--- config.mk ---
export PLATFORM = ihp-sg13g2
export DESIGN_NAME = muxn_scan
export DESIGN_NICKNAME = d
export VERILOG_FILES = /design/src/rtl/muxn_pkg.sv /design/src/rtl/muxn_dwell_cnt.sv /design/src/rtl/muxn_scan.sv
export SDC_FILE = /design/constraint.sdc
export NUM_CORES = 1
export LEC_CHECK = 0
export BUFFER_PORTS_ARGS = -buffer_cell sg13g2_buf_2
export CAP_MARGIN = 20
export CORE_MARGIN = 18
export CORE_UTILIZATION = 35
export CTS_CLUSTER_DIAMETER = 120
export DETAILED_ROUTE_END_ITERATION = 6
export GPL_ROUTABILITY_DRIVEN = 0
export GPL_TIMING_DRIVEN = 0
export PLACE_DENSITY = 0.61
export SYNTH_ARGS = -nofsm -noshare
export SYNTH_HDL_FRONTEND = slang
export SYNTH_SLANG_ARGS = --single-unit
--- constraint.sdc ---
create_clock -name CLK -period 2.7 [get_ports CLK]
set_clock_uncertainty 0.15 [all_clocks]
set_input_delay 0.27 -clock CLK [delete_from_list [all_inputs] [get_ports CLK]]
set_output_delay 0.27 -clock CLK [all_outputs]
set_load 0.1 [all_outputs]
--- src/rtl/muxn_pkg.sv ---
// ---------------------------------------------------------------------------
// muxn_pkg
// Shared types and constants for the muxn_scan selector.
//   state_e     : selector operating state (manual select / automatic scan)
//   MODE_MANUAL : value of the MODE input that requests manual selection
//   MODE_SCAN   : value of the MODE input that requests channel scanning
// ---------------------------------------------------------------------------
package muxn_pkg;

  typedef enum logic {
    ST_MANUAL = 1'b0,
    ST_SCAN   = 1'b1
  } state_e;

  localparam logic MODE_MANUAL = 1'b0;
  localparam logic MODE_SCAN   = 1'b1;

endpackage : muxn_pkg

--- src/rtl/muxn_dwell_cnt.sv ---
// ---------------------------------------------------------------------------
// muxn_dwell_cnt
// Dwell-time counter for the scan mode of muxn_scan. Counts EN cycles
// spent on the current channel and flags the last one of each dwell period.
// Ports:
//   CLK   in  system clock, rising edge
//   RST   in  synchronous active-high reset (count -> 0)
//   i_en  in  1 = advance/clear this cycle, 0 = hold
//   i_clr in  force the count to 0 (manual mode, scan entry)
//   o_tc  out terminal count: count equals DWELL-1
// ---------------------------------------------------------------------------
module muxn_dwell_cnt #(
  parameter int DWELL = 16
) (
  input  logic CLK,
  input  logic RST,
  input  logic i_en,
  input  logic i_clr,
  output logic o_tc
);

  localparam int CW = $clog2(DWELL + 1);
  localparam logic [CW-1:0] LAST = CW'(DWELL - 1);

  logic [CW-1:0] r_cnt;
  logic          w_tc;

  assign w_tc = (r_cnt == LAST);
  assign o_tc = w_tc;

  always_ff @(posedge CLK) begin
    if (RST) begin
      r_cnt <= '0;
    end else if (i_en) begin
      if (i_clr || w_tc) begin
        r_cnt <= '0;
      end else begin
        r_cnt <= r_cnt + 1'b1;
      end
    end
  end

endmodule : muxn_dwell_cnt

--- src/rtl/muxn_scan.sv ---
// ---------------------------------------------------------------------------
// muxn_scan
// N-channel, W-bit registered selector with manual select and automatic
// dwell-timed channel scan.
// Ports:
//   CLK  in  system clock, rising edge
//   RST  in  synchronous active-high reset, overrides EN
//   DIN  in  packed channel data, channel k at DIN[k*W +: W]
//   MODE in  0 = manual, 1 = scan
//   SEL  in  requested channel in manual mode
//   EN   in  1 = run, 0 = freeze all state (CHG forced low)
//   Y    out registered data of the channel shown on CH
//   CH   out channel currently driving Y
//   CHG  out one-cycle pulse after CH changes
//   ERR  out high while a manual request is out of range (SEL >= N)
// ---------------------------------------------------------------------------
module muxn_scan
  import muxn_pkg::*;
#(
  parameter int W     = 8,
  parameter int N     = 4,
  parameter int SELW  = $clog2(N),
  parameter int DWELL = 16
) (
  input  logic              CLK,
  input  logic              RST,
  input  logic [N*W-1:0]    DIN,
  input  logic              MODE,
  input  logic [SELW-1:0]   SEL,
  input  logic              EN,
  output logic [W-1:0]      Y,
  output logic [SELW-1:0]   CH,
  output logic              CHG,
  output logic              ERR
);

  localparam logic [SELW:0]   NLIM = (SELW + 1)'(N);
  localparam logic [SELW-1:0] LAST = SELW'(N - 1);

  state_e          r_state;
  logic [SELW-1:0] r_ch;
  logic [W-1:0]    r_y;
  logic            r_chg;
  logic            r_err;

  logic            w_man;
  logic            w_sel_ok;
  logic            w_tc;
  logic [SELW-1:0] w_ch_n;
  logic            w_err_n;
  logic [W-1:0]    w_y_n;

  // Manual rules apply in MANUAL and also on the cycle SCAN drops MODE, so a
  // mode change back to manual wins over a coincident dwell boundary.
  assign w_man    = (r_state == ST_MANUAL) || (MODE == MODE_MANUAL);
  assign w_sel_ok = ({1'b0, SEL} < NLIM);

  // The counter is held at 0 whenever manual rules apply; this also zeroes it
  // on the MANUAL->SCAN entry cycle so a fresh scan dwells a full period.
  muxn_dwell_cnt #(
    .DWELL (DWELL)
  ) u_dwell (
    .CLK   (CLK),
    .RST   (RST),
    .i_en  (EN),
    .i_clr (w_man),
    .o_tc  (w_tc)
  );

  always_comb begin
    w_ch_n  = r_ch;
    w_err_n = 1'b0;
    if (w_man) begin
      if (w_sel_ok) begin
        w_ch_n = SEL;
      end else begin
        w_err_n = 1'b1;
      end
    end else if (w_tc) begin
      // Explicit wrap keeps non-power-of-two N from ever reaching index N.
      w_ch_n = (r_ch == LAST) ? '0 : r_ch + 1'b1;
    end
  end

  // Slice by the next channel so Y and CH always update together.
  assign w_y_n = DIN[int'(w_ch_n) * W +: W];

  always_ff @(posedge CLK) begin
    if (RST) begin
      r_state <= ST_MANUAL;
      r_ch    <= '0;
      r_y     <= '0;
      r_chg   <= 1'b0;
      r_err   <= 1'b0;
    end else if (EN) begin
      case (r_state)
        ST_MANUAL: if (MODE == MODE_SCAN)   r_state <= ST_SCAN;
        ST_SCAN:   if (MODE == MODE_MANUAL) r_state <= ST_MANUAL;
        default:                            r_state <= ST_MANUAL;
      endcase
      r_ch  <= w_ch_n;
      r_y   <= w_y_n;
      r_chg <= (w_ch_n != r_ch);
      r_err <= w_err_n;
    end else begin
      r_chg <= 1'b0;
    end
  end

  assign Y   = r_y;
  assign CH  = r_ch;
  assign CHG = r_chg;
  assign ERR = r_err;

endmodule : muxn_scan

--- ihp-sg13g2_excerpts/config.mk ---
# From ihp-sg13g2/config.mk (excerpt)
# A value set with ?= is a default, which the design's own settings replace.
export DONT_USE_CELLS += \
sg13g2_lgcp_1 \
sg13g2_sighold \
sg13g2_slgcp_1 \
sg13g2_dfrbp_2
export CORE_MARGIN ?= 17.5
export PLACE_DENSITY ?= 0.65
export MIN_ROUTING_LAYER    ?= Metal2
export MAX_ROUTING_LAYER    ?= Metal5
--- ihp-sg13g2_excerpts/tech.lef ---
# From ihp-sg13g2/lef/sg13g2_tech.lef (excerpt)
LAYER Metal2
  TYPE ROUTING ;
  DIRECTION VERTICAL ;
  PITCH 0.48 ;
  WIDTH 0.20 ;
END Metal2
LAYER Metal3
  TYPE ROUTING ;
  DIRECTION HORIZONTAL ;
  PITCH 0.42 ;
  WIDTH 0.20 ;
END Metal3
LAYER Metal4
  TYPE ROUTING ;
  DIRECTION VERTICAL ;
  PITCH 0.48 ;
  WIDTH 0.20 ;
END Metal4
LAYER Metal5
  TYPE ROUTING ;
  DIRECTION HORIZONTAL ;
  PITCH 0.42 ;
  WIDTH 0.20 ;
END Metal5
# From ihp-sg13g2/lef/sg13g2_stdcell.lef (excerpt)
SITE CoreSite
  CLASS CORE ;
  SIZE 0.48 BY 3.78 ;
END CoreSite
--- ihp-sg13g2_excerpts/setRC.tcl ---
# From ihp-sg13g2/setRC.tcl (excerpt)
# Resistance in kohm and capacitance in pF, per um of wire. Final timing uses extracted values instead.
set_layer_rc -layer Metal2 -resistance 2.53519E-03 -capacitance 1.69121E-04
set_layer_rc -layer Metal3 -resistance 1.54329E-03 -capacitance 1.82832E-04
set_layer_rc -layer Metal4 -resistance 6.31424E-04 -capacitance 1.66454E-04
set_layer_rc -layer Metal5 -resistance 6.84051E-04 -capacitance 8.57431E-05
set_wire_rc -signal -resistance 2.07259E-03 -capacitance 1.73072E-04
set_wire_rc -clock -resistance 2.48603E-03 -capacitance 1.44812E-04
--- ihp-sg13g2_excerpts/cells.lib ---
/* Excerpt of the cell library that the flow read, with its values unchanged. Cells: for some kinds
   of gate, the type with the most instances after synthesis (run 1). Some cells of the worst setup
   path after layout (run 1) are included. Delay tables are given for some arcs of that path, cut to
   the rows and columns near its slews and loads. Where several tables fit an arc's edges, the
   slowest sets its delay; tables that set no delay on this path are left out. The other tables are
   samples, cut to their first index points. Everything else is left out. */
/* ihp-sg13g2/lib/sg13g2_stdcell_typ_1p20V_25C.lib */
library (sg13g2_stdcell_typ_1p20V_25C) {
  delay_model : table_lookup;
  capacitive_load_unit (1,pf);
  leakage_power_unit : "1pW";
  time_unit : "1ns";
  voltage_unit : "1V";
  input_threshold_pct_fall : 50;
  input_threshold_pct_rise : 50;
  nom_temperature : 25;
  nom_voltage : 1.2;
  output_threshold_pct_fall : 50;
  output_threshold_pct_rise : 50;
  slew_lower_threshold_pct_fall : 20;
  slew_lower_threshold_pct_rise : 20;
  slew_upper_threshold_pct_fall : 80;
  slew_upper_threshold_pct_rise : 80;
  operating_conditions (sg13g2_stdcell_typ_1p20V_25C) {
    process : 1;
    temperature : 25;
    voltage : 1.2;
  }
  lu_table_template (TIMING_DELAY_7x7ds1) {
    variable_1 : input_net_transition;
    variable_2 : total_output_net_capacitance;
  }
  power_lut_template (passive_POWER_7x1ds1) {
    variable_1 : input_transition_time;
  }
  cell (sg13g2_a221oi_1) {
    area : 14.5152;
    pin (Y) {
      direction : "output";
      function : "!((A1*A2)+(B1*B2)+C1)";
      timing () {
        related_pin : "B1";
        timing_sense : negative_unate;
        timing_type : combinational;
        when : "(A1 * !A2 * B2 * !C1)";
        cell_rise (TIMING_DELAY_7x7ds1) {
          index_1 ("0.0186, 0.0966");
          index_2 ("0.001, 0.0234");
          values ( \
            "0.0954356, 0.296232", \
            "0.122105, 0.32595" \
          );
        }
      }
    }
    pin (A1) {
      direction : "input";
      capacitance : 0.00296655;
      rise_capacitance : 0.00294125;
      fall_capacitance : 0.00299185;
    }
    pin (A2) {
      direction : "input";
      capacitance : 0.00300247;
      rise_capacitance : 0.00305076;
      fall_capacitance : 0.00295419;
    }
    pin (B1) {
      direction : "input";
      capacitance : 0.00292453;
      rise_capacitance : 0.00291621;
      fall_capacitance : 0.00293285;
    }
    pin (B2) {
      direction : "input";
      capacitance : 0.00302059;
      rise_capacitance : 0.00308525;
      fall_capacitance : 0.00295594;
    }
    pin (C1) {
      direction : "input";
      capacitance : 0.0028559;
      rise_capacitance : 0.00293337;
      fall_capacitance : 0.00277843;
    }
  }
  cell (sg13g2_a22oi_1) {
    area : 10.8486;
    cell_leakage_power : 138.865;
    pin (Y) {
      direction : "output";
      function : "!((A1*A2)+(B1*B2))";
    }
    pin (A1) {
      direction : "input";
      capacitance : 0.00310361;
      rise_capacitance : 0.00308057;
      fall_capacitance : 0.00312665;
    }
    pin (A2) {
      direction : "input";
      capacitance : 0.00309569;
      rise_capacitance : 0.00314706;
      fall_capacitance : 0.00304433;
    }
    pin (B1) {
      direction : "input";
      capacitance : 0.00303787;
      rise_capacitance : 0.00317505;
      fall_capacitance : 0.0029007;
    }
    pin (B2) {
      direction : "input";
      capacitance : 0.00301539;
      rise_capacitance : 0.00307879;
      fall_capacitance : 0.002952;
    }
  }
  cell (sg13g2_buf_4) {
    area : 14.5152;
    pin (X) {
      direction : "output";
      function : "A";
      timing () {
        related_pin : "A";
        timing_sense : positive_unate;
        timing_type : combinational;
        cell_rise (TIMING_DELAY_7x7ds1) {
          index_1 ("0.0186, 0.0966, 0.174");
          index_2 ("0.001, 0.0936");
          values ( \
            "0.0708627, 0.146472", \
            "0.112562, 0.189354", \
            "0.142069, 0.221334" \
          );
        }
      }
    }
    pin (A) {
      direction : "input";
      capacitance : 0.00370215;
      rise_capacitance : 0.0038592;
      fall_capacitance : 0.00354511;
    }
  }
  cell (sg13g2_dfrbpq_1) {
    area : 48.9888;
    cell_leakage_power : 510.516;
    pin (Q) {
      direction : "output";
      function : "IQ";
      timing () {
        related_pin : "CLK";
        timing_sense : non_unate;
        timing_type : rising_edge;
        cell_rise (TIMING_DELAY_7x7ds1) {
          index_1 ("0.0186, 0.0966");
          index_2 ("0.001, 0.0234, 0.039");
          values ( \
            "0.156312, 0.221556, 0.264872", \
            "0.193883, 0.259702, 0.303134" \
          );
        }
      }
    }
    pin (CLK) {
      direction : "input";
      capacitance : 0.00276968;
      rise_capacitance : 0.00296935;
      fall_capacitance : 0.00253673;
      internal_power () {
        rise_power (passive_POWER_7x1ds1) {
          index_1 ("0.0186, 0.0966");
          values ( \
            "0.0110468, 0.0106605" \
          );
        }
      }
    }
    pin (D) {
      direction : "input";
      capacitance : 0.00141962;
      rise_capacitance : 0.00140953;
      fall_capacitance : 0.00142972;
    }
    pin (RESET_B) {
      direction : "input";
      capacitance : 0.00508666;
      rise_capacitance : 0.00509659;
      fall_capacitance : 0.00507838;
    }
    ff (IQ,IQN) {
      clear : "RESET_B'";
      clocked_on : "CLK";
      next_state : "D";
    }
  }
  cell (sg13g2_nand2_1) {
    area : 7.2576;
    cell_leakage_power : 81.2456;
    pin (Y) {
      direction : "output";
      function : "!(A*B)";
      timing () {
        related_pin : "B";
        timing_sense : negative_unate;
        timing_type : combinational;
        cell_fall (TIMING_DELAY_7x7ds1) {
          index_1 ("0.0186, 0.0966");
          index_2 ("0.001, 0.0234");
          values ( \
            "0.0350609, 0.128175", \
            "0.0596944, 0.16506" \
          );
        }
      }
    }
    pin (A) {
      direction : "input";
      capacitance : 0.00288593;
      rise_capacitance : 0.00292764;
      fall_capacitance : 0.00284422;
    }
    pin (B) {
      direction : "input";
      capacitance : 0.00297812;
      rise_capacitance : 0.00309603;
      fall_capacitance : 0.0028602;
    }
  }
  cell (sg13g2_nor2_1) {
    area : 7.2576;
    cell_leakage_power : 82.9235;
    pin (Y) {
      direction : "output";
      function : "!(A+B)";
    }
    pin (A) {
      direction : "input";
      capacitance : 0.00304068;
      rise_capacitance : 0.00301218;
      fall_capacitance : 0.00306918;
    }
    pin (B) {
      direction : "input";
      capacitance : 0.00291906;
      rise_capacitance : 0.00299277;
      fall_capacitance : 0.00284534;
    }
  }
  cell (sg13g2_or2_1) {
    area : 9.072;
    pin (X) {
      direction : "output";
      function : "(A+B)";
      timing () {
        related_pin : "A";
        timing_sense : positive_unate;
        timing_type : combinational;
        cell_fall (TIMING_DELAY_7x7ds1) {
          index_1 ("0.174, 0.3294");
          index_2 ("0.001, 0.0234");
          values ( \
            "0.142595, 0.209748", \
            "0.172335, 0.242905" \
          );
        }
      }
    }
    pin (A) {
      direction : "input";
      capacitance : 0.00246875;
      rise_capacitance : 0.0024593;
      fall_capacitance : 0.00247819;
    }
    pin (B) {
      direction : "input";
      capacitance : 0.00229712;
      rise_capacitance : 0.00234896;
      fall_capacitance : 0.00224527;
    }
  }
}
Word-level counts from Yosys, hierarchy flattened. Cells that the tools add are included. W data, S select, Z words.

Flip-flop bits (word level): 17. Output and inout port bits: 12.

Muxes and demuxes: 5. Equality and inequality tests: 3. Add/sub/neg operators: 2. Bitwise logic cells: 3. Reduce and logical (&&, ||, !) cells: 3. Shift operators: 1.

Operator list (count): $shiftx A32 B6 Y8 (1); $mux W2 (3); $add A5 B1 Y5 const B (1); $eq A5 B4 Y1 const B (1); $mux W5 (1); $not A1 Y1 (3); $add A2 B1 Y2 const B (1); $eq A2 B2 Y1 const B (1); $logic_or A1 B1 Y1 (2); $ne A2 B2 Y1 (1); $reduce_or A2 Y1 (1); $mux W1 (1).

Longest topological paths before layout. Gate-level depths: netlist (run 1).

Depth after elaboration: 5. Depth in mapped cells: 8. Depth with buffers taken out: 6.

Modules after synthesis. Synthesis (run 1) repeated with hierarchy kept, for this count alone.

Cell total of the unflattened synthesis: 222. Area, all modules: 2913.9 um^2.

Modules (own cells, without submodules): muxn_scan (instances 1, cells an instance 190, area each 2425.9 um^2, sequential area each 587.9 um^2); muxn_dwell_cnt (instances 1, cells an instance 32, area each 488.0 um^2, sequential area each 244.9 um^2).

Least setup slack after synthesis (run 1). Ideal clock, no wire load.

Kind: reg-to-reg. Start point: register r_ch[0], in the netlist CH[0]. End point: register r_y[3], in the netlist Y[3]. Arrival time: 1.450 ns. Stages on the path, launching flop included: 9. Clock period less this slack: 1.721 ns. Path slack: 0.979 ns. Required time: 2.429 ns. Path buffers: 2. Path through: dfrbpq_1 > nand3_1 > or2_1 > a221oi_1 > buf_4 > buf_16 > mux2_1 > a22oi_1 > nand2_1.

Cells in the longest elaborated chain, start to end: 5.

RTL lines: start: declaration (RTL line muxn_scan.sv:41) `logic [SELW-1:0] r_ch;`; start signal: assignment (RTL line muxn_scan.sv:101) `r_ch <= w_ch_n;`; $add A2 B1 Y2 or $eq A2 B2 Y1 (tied branches) (RTL line muxn_scan.sv:81) `w_ch_n = (r_ch == LAST) ? '0 : r_ch + 1'b1;`; $mux W2 (RTL line muxn_scan.sv:81); $mux W2 (*) (RTL line muxn_scan.sv:79) `end else if (w_tc) begin`; $mux W2 (*) (RTL line muxn_scan.sv:73) `if (w_man) begin`; $shiftx A32 B6 Y8 (*) (RTL line muxn_scan.sv:86) `assign w_y_n = DIN[int'(w_ch_n) * W +: W];`; end signal: assignment (RTL line muxn_scan.sv:102) `r_y <= w_y_n;`; end: declaration (RTL line muxn_scan.sv:42) `logic [W-1:0] r_y;`.

Every way passes the cells marked *; elsewhere a longest branch is shown, timed or not. A chain may end at the register's enable or synchronous reset.

Worst setup path in the final report (run 1).
Start point: register u_dwell.r_cnt[2]. End point: register r_y[3], in the netlist Y[3].

Cells in the longest elaborated chain, start to end: 4.

RTL lines: start: declaration (RTL line muxn_dwell_cnt.sv:25) `logic [CW-1:0] r_cnt;`; start signal: assignment (RTL line muxn_dwell_cnt.sv:38) `r_cnt <= r_cnt + 1'b1;`; $eq A5 B4 Y1 (RTL line muxn_dwell_cnt.sv:28) `assign w_tc = (r_cnt == LAST);`; $mux W2 (RTL line muxn_scan.sv:79); $mux W2 (RTL line muxn_scan.sv:73); $shiftx A32 B6 Y8 (RTL line muxn_scan.sv:86).

No other way between the ends.

Cells and area after synthesis (run 1), for the excerpt's cell types.
Cells by type: nand2_1 (count 22, area 159.7 um^2); dfrbpq_1 (count 17, area 832.8 um^2); a22oi_1 (count 10, area 108.5 um^2); nor2_1 (count 10, area 72.6 um^2); buf_4 (count 2, area 29.0 um^2); a221oi_1 (count 1, area 14.5 um^2); or2_1 (count 1, area 9.1 um^2); other types (23) (count 63, area 787.4 um^2); all cells (count 126, area 2013.6 um^2).

Cell delays on the worst setup path of the routed design (run 1). With extracted wires. A load is pins plus wire; the timer also models wire resistance, so a delay can differ from the table's value at that load.

Kind: reg-to-reg. Clock arrival at the launching flip-flop: 0.1890 ns.

Arcs: dfrbpq_1 (timing arc CLK->Q, edge in and out rise->rise, wire delay to the input 0.0000 ns, input slew 0.0414 ns, load 0.0212 pF, cell delay 0.2260 ns, arrival at the output 0.4150 ns); nand3b_1 (timing arc C->Y, edge in and out rise->fall, wire delay to the input 0.0002 ns, input slew 0.0932 ns, load 0.0236 pF, cell delay 0.2264 ns, arrival at the output 0.6416 ns); or2_1 (timing arc A->X, edge in and out fall->fall, wire delay to the input 0.0006 ns, input slew 0.2138 ns, load 0.0124 pF, cell delay 0.1846 ns, arrival at the output 0.8268 ns); a221oi_1 (timing arc B1->Y, edge in and out fall->rise, wire delay to the input 0.0002 ns, input slew 0.0572 ns, load 0.0058 pF, cell delay 0.1524 ns, arrival at the output 0.9793 ns); buf_4 (timing arc A->X, edge in and out rise->rise, wire delay to the input 0.0000 ns, input slew 0.1397 ns, load 0.0602 pF, cell delay 0.1785 ns, arrival at the output 1.1579 ns); buf_16 (timing arc A->X, edge in and out rise->rise, wire delay to the input 0.0006 ns, input slew 0.0772 ns, load 0.0184 pF, cell delay 0.0877 ns, arrival at the output 1.2462 ns); buf_1 (timing arc A->X, edge in and out rise->rise, wire delay to the input 0.0001 ns, input slew 0.0213 ns, load 0.0544 pF, cell delay 0.2024 ns, arrival at the output 1.4488 ns); mux2_1 (timing arc S->X, edge in and out rise->fall, wire delay to the input 0.0010 ns, input slew 0.2259 ns, load 0.0050 pF, cell delay 0.2152 ns, arrival at the output 1.6650 ns); a22oi_1 (timing arc B1->Y, edge in and out fall->rise, wire delay to the input 0.0000 ns, input slew 0.0396 ns, load 0.0039 pF, cell delay 0.0828 ns, arrival at the output 1.7479 ns); nand2_1 (timing arc B->Y, edge in and out rise->fall, wire delay to the input 0.0000 ns, input slew 0.0748 ns, load 0.0019 pF, cell delay 0.0568 ns, arrival at the output 1.8048 ns).

Arrival time: 1.8048 ns. Required time: 2.6261 ns. Path slack: 0.8213 ns.

==> results of run 1 <==
-- power breakdown --
group,internal [mW],switching [mW],total [mW]
clock,0.0714,0.0653,0.137
combinational,0.0524,0.0806,0.133
sequential,0.357,0.00543,0.362
-- worst max-delay path, cell delays in order (launching register included) --
cell,delay [ns]
dfrbpq_1,0.23
nand3b_1,0.23
or2_1,0.18
a221oi_1,0.15
buf_4,0.18
buf_16,0.09
buf_1,0.20
mux2_1,0.22
a22oi_1,0.08
nand2_1,0.06
-- cells by family after synthesis --
family,count (synthesis)
mux,16
simple gates,54
other cells,2
xor+xnor,2
compound gates,25
buf+inv,10
flops,17
-- placed cells by master, fill, tap and decap left out, types with 2 or more instances in the layout --
cell type  synthesis  routed
inv_1              4       7
xor2_1             2       2
a22oi_1           10      10
buf_4              2       7
mux2_2             7       7
nor3_1             4       4
nor2_2             2       2
buf_2              1      48
nor4_1             2       2
mux2_1             9       9
nand2_1           22      22
nor2_1            10      10
buf_1              2       6
and3_1             2       2
o21ai_1            5       5
dfrbpq_1          17      17
a21oi_1            8       8
tiehi              1      17
nand3_1            3       3
nand2b_1           3       3
-- flip-flops by register name, indices dropped and copies added, names as in the netlist --
signal / count
CH: 2
CHG: 1
Y: 8
r_state: 1
u_dwell.r_cnt: 5
-- layer usage --
layer	up-vias	part of all wire, %	wire length [um]	track usage [%]
Metal5	-	0	0	0
Metal4	0	1.6	76	0
Metal3	22	37	1711	7.942
Metal2	434	61	2856	14.70
Metal1	583	-	-	-
-- metrics by stage --
| stage | hold WS, ns | setup slack (ns) | total power, mW |
|---|---|---|---|
| after floorplan | 0.1013 | 0.9794 | 0.4611 |
| after global placement | 0.1181 | 1.062 | 0.4965 |
| after detailed placement | 0.1295 | 0.8135 | 0.4994 |
| after CTS | 0.06233 | 0.8040 | 0.6364 |
| after global routing | 0.05145 | 0.6272 | 0.6592 |
| final | 0.06332 | 0.8213 | 0.6319 |
-- area by class of cell --
class / instances / area (sq um)
inverters: 4 / 21.77
clock inverters: 3 / 16.33
clock buffers: 5 / 72.58
repair buffers: 51 / 455.4
tie cells: 18 / 130.6
flip-flops and latches: 17 / 832.8
fillers: 334 / 2738
multi-input cells: 97 / 1047
plain buffers: 6 / 97.98
-- cell usage after synthesis --
cell,count,area (sq um)
a21o_1,1,12.70
a21oi_1,8,72.58
a221oi_1,1,14.52
a22oi_1,10,108.5
and2_1,1,9.072
and3_1,2,25.40
buf_1,2,14.52
buf_16,1,45.36
buf_2,1,9.072
buf_4,2,29.03
dfrbpq_1,17,832.8
inv_1,4,21.77
mux2_1,9,163.3
mux2_2,7,139.7
nand2_1,22,159.7
nand2_2,1,10.89
nand2b_1,3,27.22
nand3_1,3,27.22
nand3b_1,1,12.70
nor2_1,10,72.58
nor2_2,2,21.77
nor2b_2,1,12.70
nor3_1,4,36.29
nor4_1,2,21.77
o21ai_1,5,45.36
or2_1,1,9.072
or4_1,1,14.52
tiehi,1,7.258
tielo,1,7.258
xor2_1,2,29.03
-- worst min path at each step --
stage | endpoint | cells after the start | slack [ns]
2_1_floorplan | u_dwell.r_cnt[4] | 2 | 0.10
3_3_place_gp | u_dwell.r_cnt[4] | 2 | 0.12
3_5_place_dp | u_dwell.r_cnt[4] | 2 | 0.13
4_1_cts | u_dwell.r_cnt[0] | 2 | 0.06
5_1_grt | u_dwell.r_cnt[0] | 2 | 0.05
6_report | u_dwell.r_cnt[0] | 2 | 0.06
==> impl_metrics.yaml, run 1 <==
outcome:
  run_status: "finished, final reports clean"
sta:
  fraction_of_the_cycle_the_final_worst_path_needs_pct: 69.58
  drv_fanout: 0
  final-max-slew-violation-count: 0
  rsz0062_at_grt: "no"
  slew_worst_pin_ns: 0.2259
  finalSetupTns_ns: 0
  layout_min_cycle_time_ns: 1.879
  timing_hold_violations_final: 0
  max_freq_mhz: 532.3
  timing.slew.headroom_pct: 90.99
  final-setup-viol-count: 0
worst_setup_path:
  timing.rr.start: "u_dwell.r_cnt[2]"
  worstRegToRegCells: 9
  timing.critical_path.required_ns: 2.63
  r2r_setup_slack_ns: 0.82
  endpoint_kind: "register"
  worst_setup_path_endpoint: "Y[3]"
  critical_path.startpoint_type: "register"
  worstPathMaxFanout: 8
  r2r_end: "Y[3]"
  cp_data_arrival_time_ns: 1.80
  path_class: "reg2reg"
  cp-startpoint: "u_dwell.r_cnt[2]"
power_and_ir_drop:
  power.density_cell_area_nw_per_um2: 236.3
  vdd_drop_max_mv: 1.440
  static-leakage-power_nw: 184.4
placed_design:
  placed_cells: 193
  dpl-instance-area_sq_um: 2586
  dp.final_hpwl_um: 3879
  buffer_ports.inserted: 47
final_layout:
  postLayoutCellArea_sq_um: 2674
  stdcell_count: 201
  postLayoutCoreUtil_pct: 49.41
  flow.area_growth_from_synthesis_pct: 32.79
  diodes_inserted: 0
  drive_gt1_share_pct: 33.33
  finalNetCount: 238
synth:
  syn-cell-area_sq_um: 2014
  dominant_combinational_cell_family_by_area_after_synthesis: "simple AND/OR/NAND/NOR gates"
  syn_avg_cell_area_sq_um: 15.98
  synthCells: 126
  ys_seq_area_share_pct: 41.36
  synth.distinct_cells: 30
  compound_gate_fraction_of_synth_area_pct: 12.60
  synth_simple_gate_area_share_pct: 22.89
  postSynthRegisterBits: 17
  synth-xor-area-share_pct: 1.442
  synthMuxAreaShare_pct: 15.05
  synth_warnings: 1
cts:
  tritoncts_buffers: 5
  cts_tree: "built"
  worst_skew_pair_later_pin_latency_ns: 0.19
  cts_repair_resize_count: 0
  ctsHoldBuffers: 0
  clock_sink_count: 17
  post-cts-setup-buffer-count: 0
  cts-htree-levels: 2
  clk_pin_slew_worst_paths_ns: 0.04
  clock_tree.buffer_depth: 2
  cts.root.buffer_cell: "buf_4"
grt:
  grt_pass1_vias: 1158
  grt_first_pass_wirelength_um: 7365
  globalRouteOverflowTotal: 0
  grt_util_all_layers_pct: 5.442
  antenna_found_initial: 0
  pin_count_of_the_biggest_net_entering_global_routing: 9
drt:
  routed_wirelength_um: 4644
  antenna_violating_nets_post_route: 0
  vias_after_detailed_routing: 1039
  detail_route.vias_per_cell: 5.169
  drt-wirelength-per-cell_um: 23.10
  drt-pass1-iter-count: 4
  post-route-drc-count: 0
  initial_drt_markers: 67
hold_path:
  classification_of_the_worst_slack_hold_path: "in2reg"
  hp-start: "RST"
floorplanning:
  start_util_pct: 37.21
  core_rows: 19
  die_height_um: 111.9
  pin_count: 50
  area_of_the_die_sq_um: 12510
  taps: 0
  core_region_area_sq_um: 5412
  die_x_um: 111.9
flow_run:
  maxCapViolations: 0
Power figures use the tool's default switching activity.
==> run 2, diff against run 1 <==
--- a/config.mk
+++ b/config.mk
@@ -13,7 +13,7 @@
 export DETAILED_ROUTE_END_ITERATION = 6
 export GPL_ROUTABILITY_DRIVEN = 0
 export GPL_TIMING_DRIVEN = 0
-export PLACE_DENSITY = 0.61
+export PLACE_DENSITY = 0.63
 export SYNTH_ARGS = -nofsm -noshare
 export SYNTH_HDL_FRONTEND = slang
 export SYNTH_SLANG_ARGS = --single-unit
==> constraint.sdc (replaced) <==
create_clock -name CLK -period 1.6 [get_ports CLK]
set_clock_uncertainty 0.15 [all_clocks]
set_input_delay 0.16 -clock CLK [delete_from_list [all_inputs] [get_ports CLK]]
set_output_delay 0.16 -clock CLK [all_outputs]
set_load 0.1 [all_outputs]
==> run 2 against run 1 <==
Setup slack worse by 0.73 ns. Final cell count increased by 3.5%. Non-clock buffer count rose by 7. Largest cell class unchanged. Largest power group unchanged.
==> impl_metrics.yaml, run 2 (synthesis gave the netlist of run 1 again) <==
outcome:
  run_status: "finished, final reports clean"
worst_setup_path:
  r2r_setup_slack_ns: 0.09
  cp_data_arrival_time_ns: 1.43
  endpoint_kind: "register"
  timing.critical_path.required_ns: 1.52
  critical_path.startpoint_type: "register"
  worstPathMaxFanout: 8
  path_class: "reg2reg"
sta:
  rsz0062_at_grt: "no"
  timing.slew.headroom_pct: 91.21
  final-max-slew-violation-count: 0
  max_freq_mhz: 662.2
  final-setup-viol-count: 0
  fraction_of_the_cycle_the_final_worst_path_needs_pct: 94.39
  finalWorstSetupSlack_ns: 0.08977
  slew_worst_pin_ns: 0.2204
  drv_fanout: 0
  layout_min_cycle_time_ns: 1.510
  timing_hold_violations_final: 0
grt:
  grt_first_pass_wirelength_um: 6948
  grt_pass1_vias: 1127
  grt_util_all_layers_pct: 5.143
  pin_count_of_the_biggest_net_entering_global_routing: 9
  globalRouteOverflowTotal: 0
  antenna_found_initial: 0
drt:
  initial_drt_markers: 54
  drt-wirelength-per-cell_um: 22.41
  detail_route.vias_per_cell: 5.173
  drt-pass1-iter-count: 4
  antenna_violating_nets_post_route: 0
  routed_wirelength_um: 4662
  vias_after_detailed_routing: 1076
  post-route-drc-count: 0
final_layout:
  largest_register_ff_count: 8
  final_common_cell: "buf_2"
  finalNetCount: 245
  fillCellCount: 328
  diodes_inserted: 0
  flow.area_growth_from_synthesis_pct: 37.66
  most_used_cells_in_the_layout_excluding_fill_and_tap_cells: "49 x buf_2, 22 x nand2_1, 17 x tiehi"
  drive_gt1_share_pct: 37.02
  postLayoutCoreUtil_pct: 51.22
power_and_ir_drop:
  power.density_cell_area_nw_per_um2: 386.2
  vdd_drop_max_mv: 6.674
  static-leakage-power_nw: 179.0
floorplanning:
  die_x_um: 111.9
  taps: 0
  start_util_pct: 37.21
  die_height_um: 111.9
  core_rows: 19
  pin_count: 50
  area_of_the_die_sq_um: 12510
  core_region_area_sq_um: 5412
flow_run:
  maxCapViolations: 0
placed_design:
  dp.final_hpwl_um: 3802
  buffer_ports.inserted: 47
  dp_slack_ns: -0.3198
cts:
  tritoncts_buffers: 5
  worst_skew_pair_later_pin_latency_ns: 0.19
  cts.root.buffer_cell: "buf_4"
  clk_pin_slew_worst_paths_ns: 0.04
  cts_tree: "built"
  cts-htree-levels: 2
  clock_sink_count: 17
  clock_tree.buffer_depth: 2
hold_path:
  classification_of_the_worst_slack_hold_path: "in2reg"
-- run 2: cell count changes in the layout (fill, tap and decap cells not counted) --
cell           change
buf_1              +3
buf_2              +1
buf_4              +1
buf_8              +1
dfrbpq_1           -7
dfrbpq_2           +7
dlygate4sd3_1      +1
-- run 2: path summary, 6_finish.rpt --
path,startpoint,to,cells after the start
max reg2reg,u_dwell.r_cnt[3],Y[7],9
min,MODE,r_state,3
min reg2reg,u_dwell.r_cnt[4],u_dwell.r_cnt[4],2
max,u_dwell.r_cnt[3],Y[7],9
-- run 2: power breakdown --
part | switching [mW] | internal, mW
clock | 0.104 | 0.120
sequential | 0.00860 | 0.604
combinational | 0.138 | 0.0957
total | 0.251 | 0.820
-- run 2: per-layer routing --
metal   track usage [%]  routed length, um  vias up
Metal1                -                  -      599
Metal2            13.97               2861      461
Metal3            7.449               1756       16
Metal4                0                 44        0
Metal5                0                  0        -
-- run 2: worst max-delay path, cell delays in order, from the launching register on --
cell and delay [ns]:
dfrbpq_2 0.20, nand3b_1 0.13, or2_1 0.14, a221oi_1 0.16, buf_4 0.15, buf_16 0.07
buf_8 0.08, mux2_1 0.16, a22oi_1 0.09, nand2_1 0.06
-- run 2: stage by stage --
stage | cells | cell area [sq um] | power (mW) | TNS (ns) | hold slack, ns
after floorplan | 142 | 2132 | 0.7786 | 0 | 0.1013
after global placement | 189 | 2558 | 0.8375 | -0.01055 | 0.1193
after detailed placement | 193 | 2587 | 0.8427 | -1.615 | 0.1293
after CTS | 204 | 2718 | 1.072 | -0.01152 | 0.03945
after global routing | 208 | 2772 | 1.113 | 0 | 0.04690
final | 208 | 2772 | 1.071 | 0 | 0.04036
-- run 2: area by class of cell --
class / count / area [sq um] / area share, %
clock buffer: 5 / 72.58 / 2.618
multi-input combinational: 97 / 1047 / 37.76
clock inverter: 3 / 16.33 / 0.5890
tie: 18 / 130.6 / 4.712
sequential: 17 / 845.5 / 30.50
buffer: 6 / 97.98 / 3.534
timing repair buffer: 58 / 540.7 / 19.50
inverter: 4 / 21.77 / 0.7853
-- run 2: timing repair --
item	in CTS	in global routing
hold buffers	1	0
endpoints found under the setup margin	7	8
gates resized for setup	4	8
setup buffers	2	4
pin swaps	1	5
hold endpoints to repair	2	0
==> run 3, diff against run 2 <==
--- a/config.mk
+++ b/config.mk
@@ -9,11 +9,14 @@
 export CAP_MARGIN = 20
 export CORE_MARGIN = 18
 export CORE_UTILIZATION = 35
+export CTS_BUF_LIST = sg13g2_buf_4
 export CTS_CLUSTER_DIAMETER = 120
 export DETAILED_ROUTE_END_ITERATION = 6
 export GPL_ROUTABILITY_DRIVEN = 0
 export GPL_TIMING_DRIVEN = 0
-export PLACE_DENSITY = 0.63
+export PLACE_DENSITY = 0.59
+export SKIP_LAST_GASP = 1
 export SYNTH_ARGS = -nofsm -noshare
 export SYNTH_HDL_FRONTEND = slang
+export SYNTH_HIERARCHICAL = 1
 export SYNTH_SLANG_ARGS = --single-unit
==> run 3 against run 2 <==
The flow now finishes with violations (setup timing). Fmax decreased by 6.3%. Clock power up 4%. Die area is 29% higher. Flip-flop and latch count unchanged. Sequential power barely moved. Power grew 5.8%. Setup slack worse by 0.10 ns. Combinational power up 24%. Worst hold slack lost 0.030 ns. Via count rose by 66%. Wire length is 61% higher. Sequential share of layout area fell by 8.9 points.
==> impl_metrics.yaml, run 3 <==
power_and_ir_drop:
  cellInternalPower_uw: 843.4
  report.power.total_mw: 1.133
  vdd_drop_max_mv: 1.920
  power.share.sequential_pct: 53.7
  combinational_power_share_pct: 25.6
  switching_share_pct: 25.55
  static-leakage-power_nw: 270.1
  power.density_cell_area_nw_per_um2: 291.4
  power_switching_uw: 289.5
  clock_share_of_power_pct: 20.7
worst_setup_path:
  path_class: "reg2reg"
  timing.rr.start: "u_dwell/r_cnt[2]"
  critical_path.startpoint_type: "register"
  critPathMaxStageDelay_ns: 0.20
  cp-startpoint: "u_dwell/r_cnt[2]"
  timing.critical_path.slowest_stage_cell: "dfrbpq_2"
  timing.critical_path.required_ns: 1.52
  cp_data_arrival_time_ns: 1.53
  worstPathMaxFanout: 4
  timing.critical_path.cells: "buf_1 > buf_1 > buf_1 > buf_1 > buf_1 > buf_1 > buf_1 > buf_1 > buf_1 > buf_1 > buf_1 > buf_1 > nand3_1 > or4_1 > a21oi_1"
  endpoint_kind: "register"
  path_common_cell: "buf_1"
final_layout:
  stdcell_count: 330
  final_common_cell: "buf_2"
  diodes_inserted: 0
  largest_register_ff_count: 8
  drive_gt1_share_pct: 24.24
  finalNetCount: 367
  postLayoutCellArea_sq_um: 3888
  most_used_cells_in_the_layout_excluding_fill_and_tap_cells: "51 x buf_2, 40 x buf_1, 33 x and2_1"
  flow.area_growth_from_synthesis_pct: 33.44
synth:
  synthMostInstantiatedCell: "and2_1"
  post-synth-top-area-cell: "dfrbpq_1"
  ys_seq_area_share_pct: 28.58
  postSynthRegisterBits: 17
  synth.distinct_cells: 27
  synthCells: 222
  syn_avg_cell_area_sq_um: 13.13
  synth_area_leaders: "dfrbpq_1 29%, and2_1 10%, nand2b_1 8.7%, a21oi_1 7.5%, o21ai_1 5.9%"
  synth_top_area_share_pct: 28.58
  synthFlopType: "dfrbpq_1"
  synth_warnings: 4
  synthTopCellsByCount: "33 x and2_1, 28 x nand2b_1, 24 x a21oi_1"
  syn-cell-area_sq_um: 2914
grt:
  grt_pass1_vias: 1845
  grt_util_all_layers_pct: 6.348
  pin_count_of_the_biggest_net_entering_global_routing: 9
  grt_most_used_layer: "Metal2"
  antenna_found_initial: 0
  grt_first_pass_wirelength_um: 11260
  groute.layer.metal2.usage_pct: 14.74
  metal4_track_usage_gr_pct: 0.3262
  globalRouteOverflowTotal: 0
  grtUsagemetal3_pct: 10.80
drt:
  antenna_violating_nets_post_route: 0
  drt-wirelength-per-cell_um: 22.70
  detail_route.vias_per_cell: 5.397
  vias_after_detailed_routing: 1781
  post-route-drc-count: 0
  drt-pass1-iter-count: 4
  routed_wirelength_um: 7492
  initial_drt_markers: 71
floorplanning:
  die_height_um: 127.2
  pin_count: 50
  die_x_um: 127.2
  start_util_pct: 36.95
  core_rows: 23
  taps: 0
  core_region_area_sq_um: 7887
  area_of_the_die_sq_um: 16190
placed_design:
  dp_slack_ns: -0.3971
  dp.final_hpwl_um: 5557
  buffer_ports.inserted: 47
  dpl-instance-area_sq_um: 3558
  placed_cells: 299
cts:
  cts-htree-levels: 2
  cts.root.buffer_cell: "buf_4"
  clock_sink_count: 17
  clk_pin_slew_worst_paths_ns: 0.04
  clock_tree.buffer_depth: 2
  tritoncts_buffers: 5
  worst_skew_pair_later_pin_latency_ns: 0.19
  cts_tree: "built"
sta:
  layout_min_cycle_time_ns: 1.612
  finalWorstSetupSlack_ns: -0.01229
  fraction_of_the_cycle_the_final_worst_path_needs_pct: 100.8
  finalSetupTns_ns: -0.01229
  rsz0062_at_grt: "yes"
  slew_worst_pin_ns: 0.2204
  drv_fanout: 0
  final-max-slew-violation-count: 0
  timing_hold_violations_final: 0
  max_freq_mhz: 620.2
  timing.slew.headroom_pct: 91.21
  final-setup-viol-count: 1
flow_run:
  maxCapViolations: 0
hold_path:
  classification_of_the_worst_slack_hold_path: "in2reg"
  hp-start: "MODE"
outcome:
  run_status: "complete, but fails checks"
  failed_checks: "setup timing"
==> run 3: cell count changes after synthesis, moves of 4 or more <==
cell	before	now
nand3_1	3	10
buf_1	2	6
a22oi_1	10	1
a21oi_1	8	24
nand2b_1	3	28
o21ai_1	5	19
nor2b_1	0	12
and2_1	1	33
==> run 3: metal layers <==
metal | share of wire (%) | vias up | wire (um)
Metal5 | 0.067 | - | 5
Metal4 | 3.2 | 2 | 243
Metal3 | 46 | 36 | 3418
Metal2 | 51 | 796 | 3824
Metal1 | - | 947 | -
==> run 3: power groups by stage <==
stage	clock network [mW]	logic, mW	registers, mW
after CTS	0.243	0.289	0.609
final	0.234	0.290	0.609
after detailed placement	0	0.279	0.615
after global placement	0	0.270	0.615
after global routing	0.263	0.312	0.610
after floorplan	0	0.125	0.682
==> run 3: through the flow <==
| stage | hold WS [ns] | util (%) |
|---|---|---|
| detailed placement | 0.1232 | 45.11 |
| floorplan | 0.06272 | - |
| global route | 0.009678 | 49.30 |
| finish | 0.01066 | 49.30 |
| CTS | 0.002687 | 47.73 |
| global placement | 0.1174 | 43.73 |
==> run 3: final timing paths <==
kind / to / slack [ns] / depth (start not counted)
setup reg to reg: u_dwell/r_cnt[3] / -0.01 / 15
hold / removal: r_state / 0.01 / 3
hold reg to reg: u_dwell/r_cnt[4] / 0.15 / 2
setup / recovery: u_dwell/r_cnt[3] / -0.01 / 15
==> run 3: final cells by class <==
type | instances | area (sq um)
Timing Repair Buffer | 85 | 767.5
Clock buffer | 5 | 72.58
Multi-Input combinational cell | 184 | 1840
Sequential cell | 17 | 838.3
Fill cell | 492 | 3999
Inverter | 3 | 16.33
Buffer | 15 | 206.8
Clock inverter | 3 | 16.33
Tie cell | 18 | 130.6
==> run 3: cells by family (layout without fill, tap and decap cells) <==
logic type | count (synthesis) | in the layout | share of synthesized area, %
AND/OR/NAND/NOR | 119 | 119 | 36.18
AO/OA/AOI/OAI | 44 | 44 | 13.76
buffers and inverters | 18 | 111 | 7.659
multiplexers | 17 | 17 | 11.08
flip-flops | 17 | 17 | 28.58
XOR/XNOR | 4 | 4 | 1.993
other | 3 | 18 | 0.7472
==> run 3: timing repair <==
action,in CTS,in global routing
endpoints found under the hold margin,4,0
resized for setup,12,1
endpoints found under the setup margin,9,8
pin swaps,4,4
setup buffers,4,19
hold buffers,1,0
==> run 3: critical path: cells and delay by family (launching register included) <==
family | cells | cell delay (ns)
AO/OA/AOI/OAI | 1 | 0.06
buffers and inverters | 12 | 0.84
flip-flops | 1 | 0.20
AND/OR/NAND/NOR | 2 | 0.23
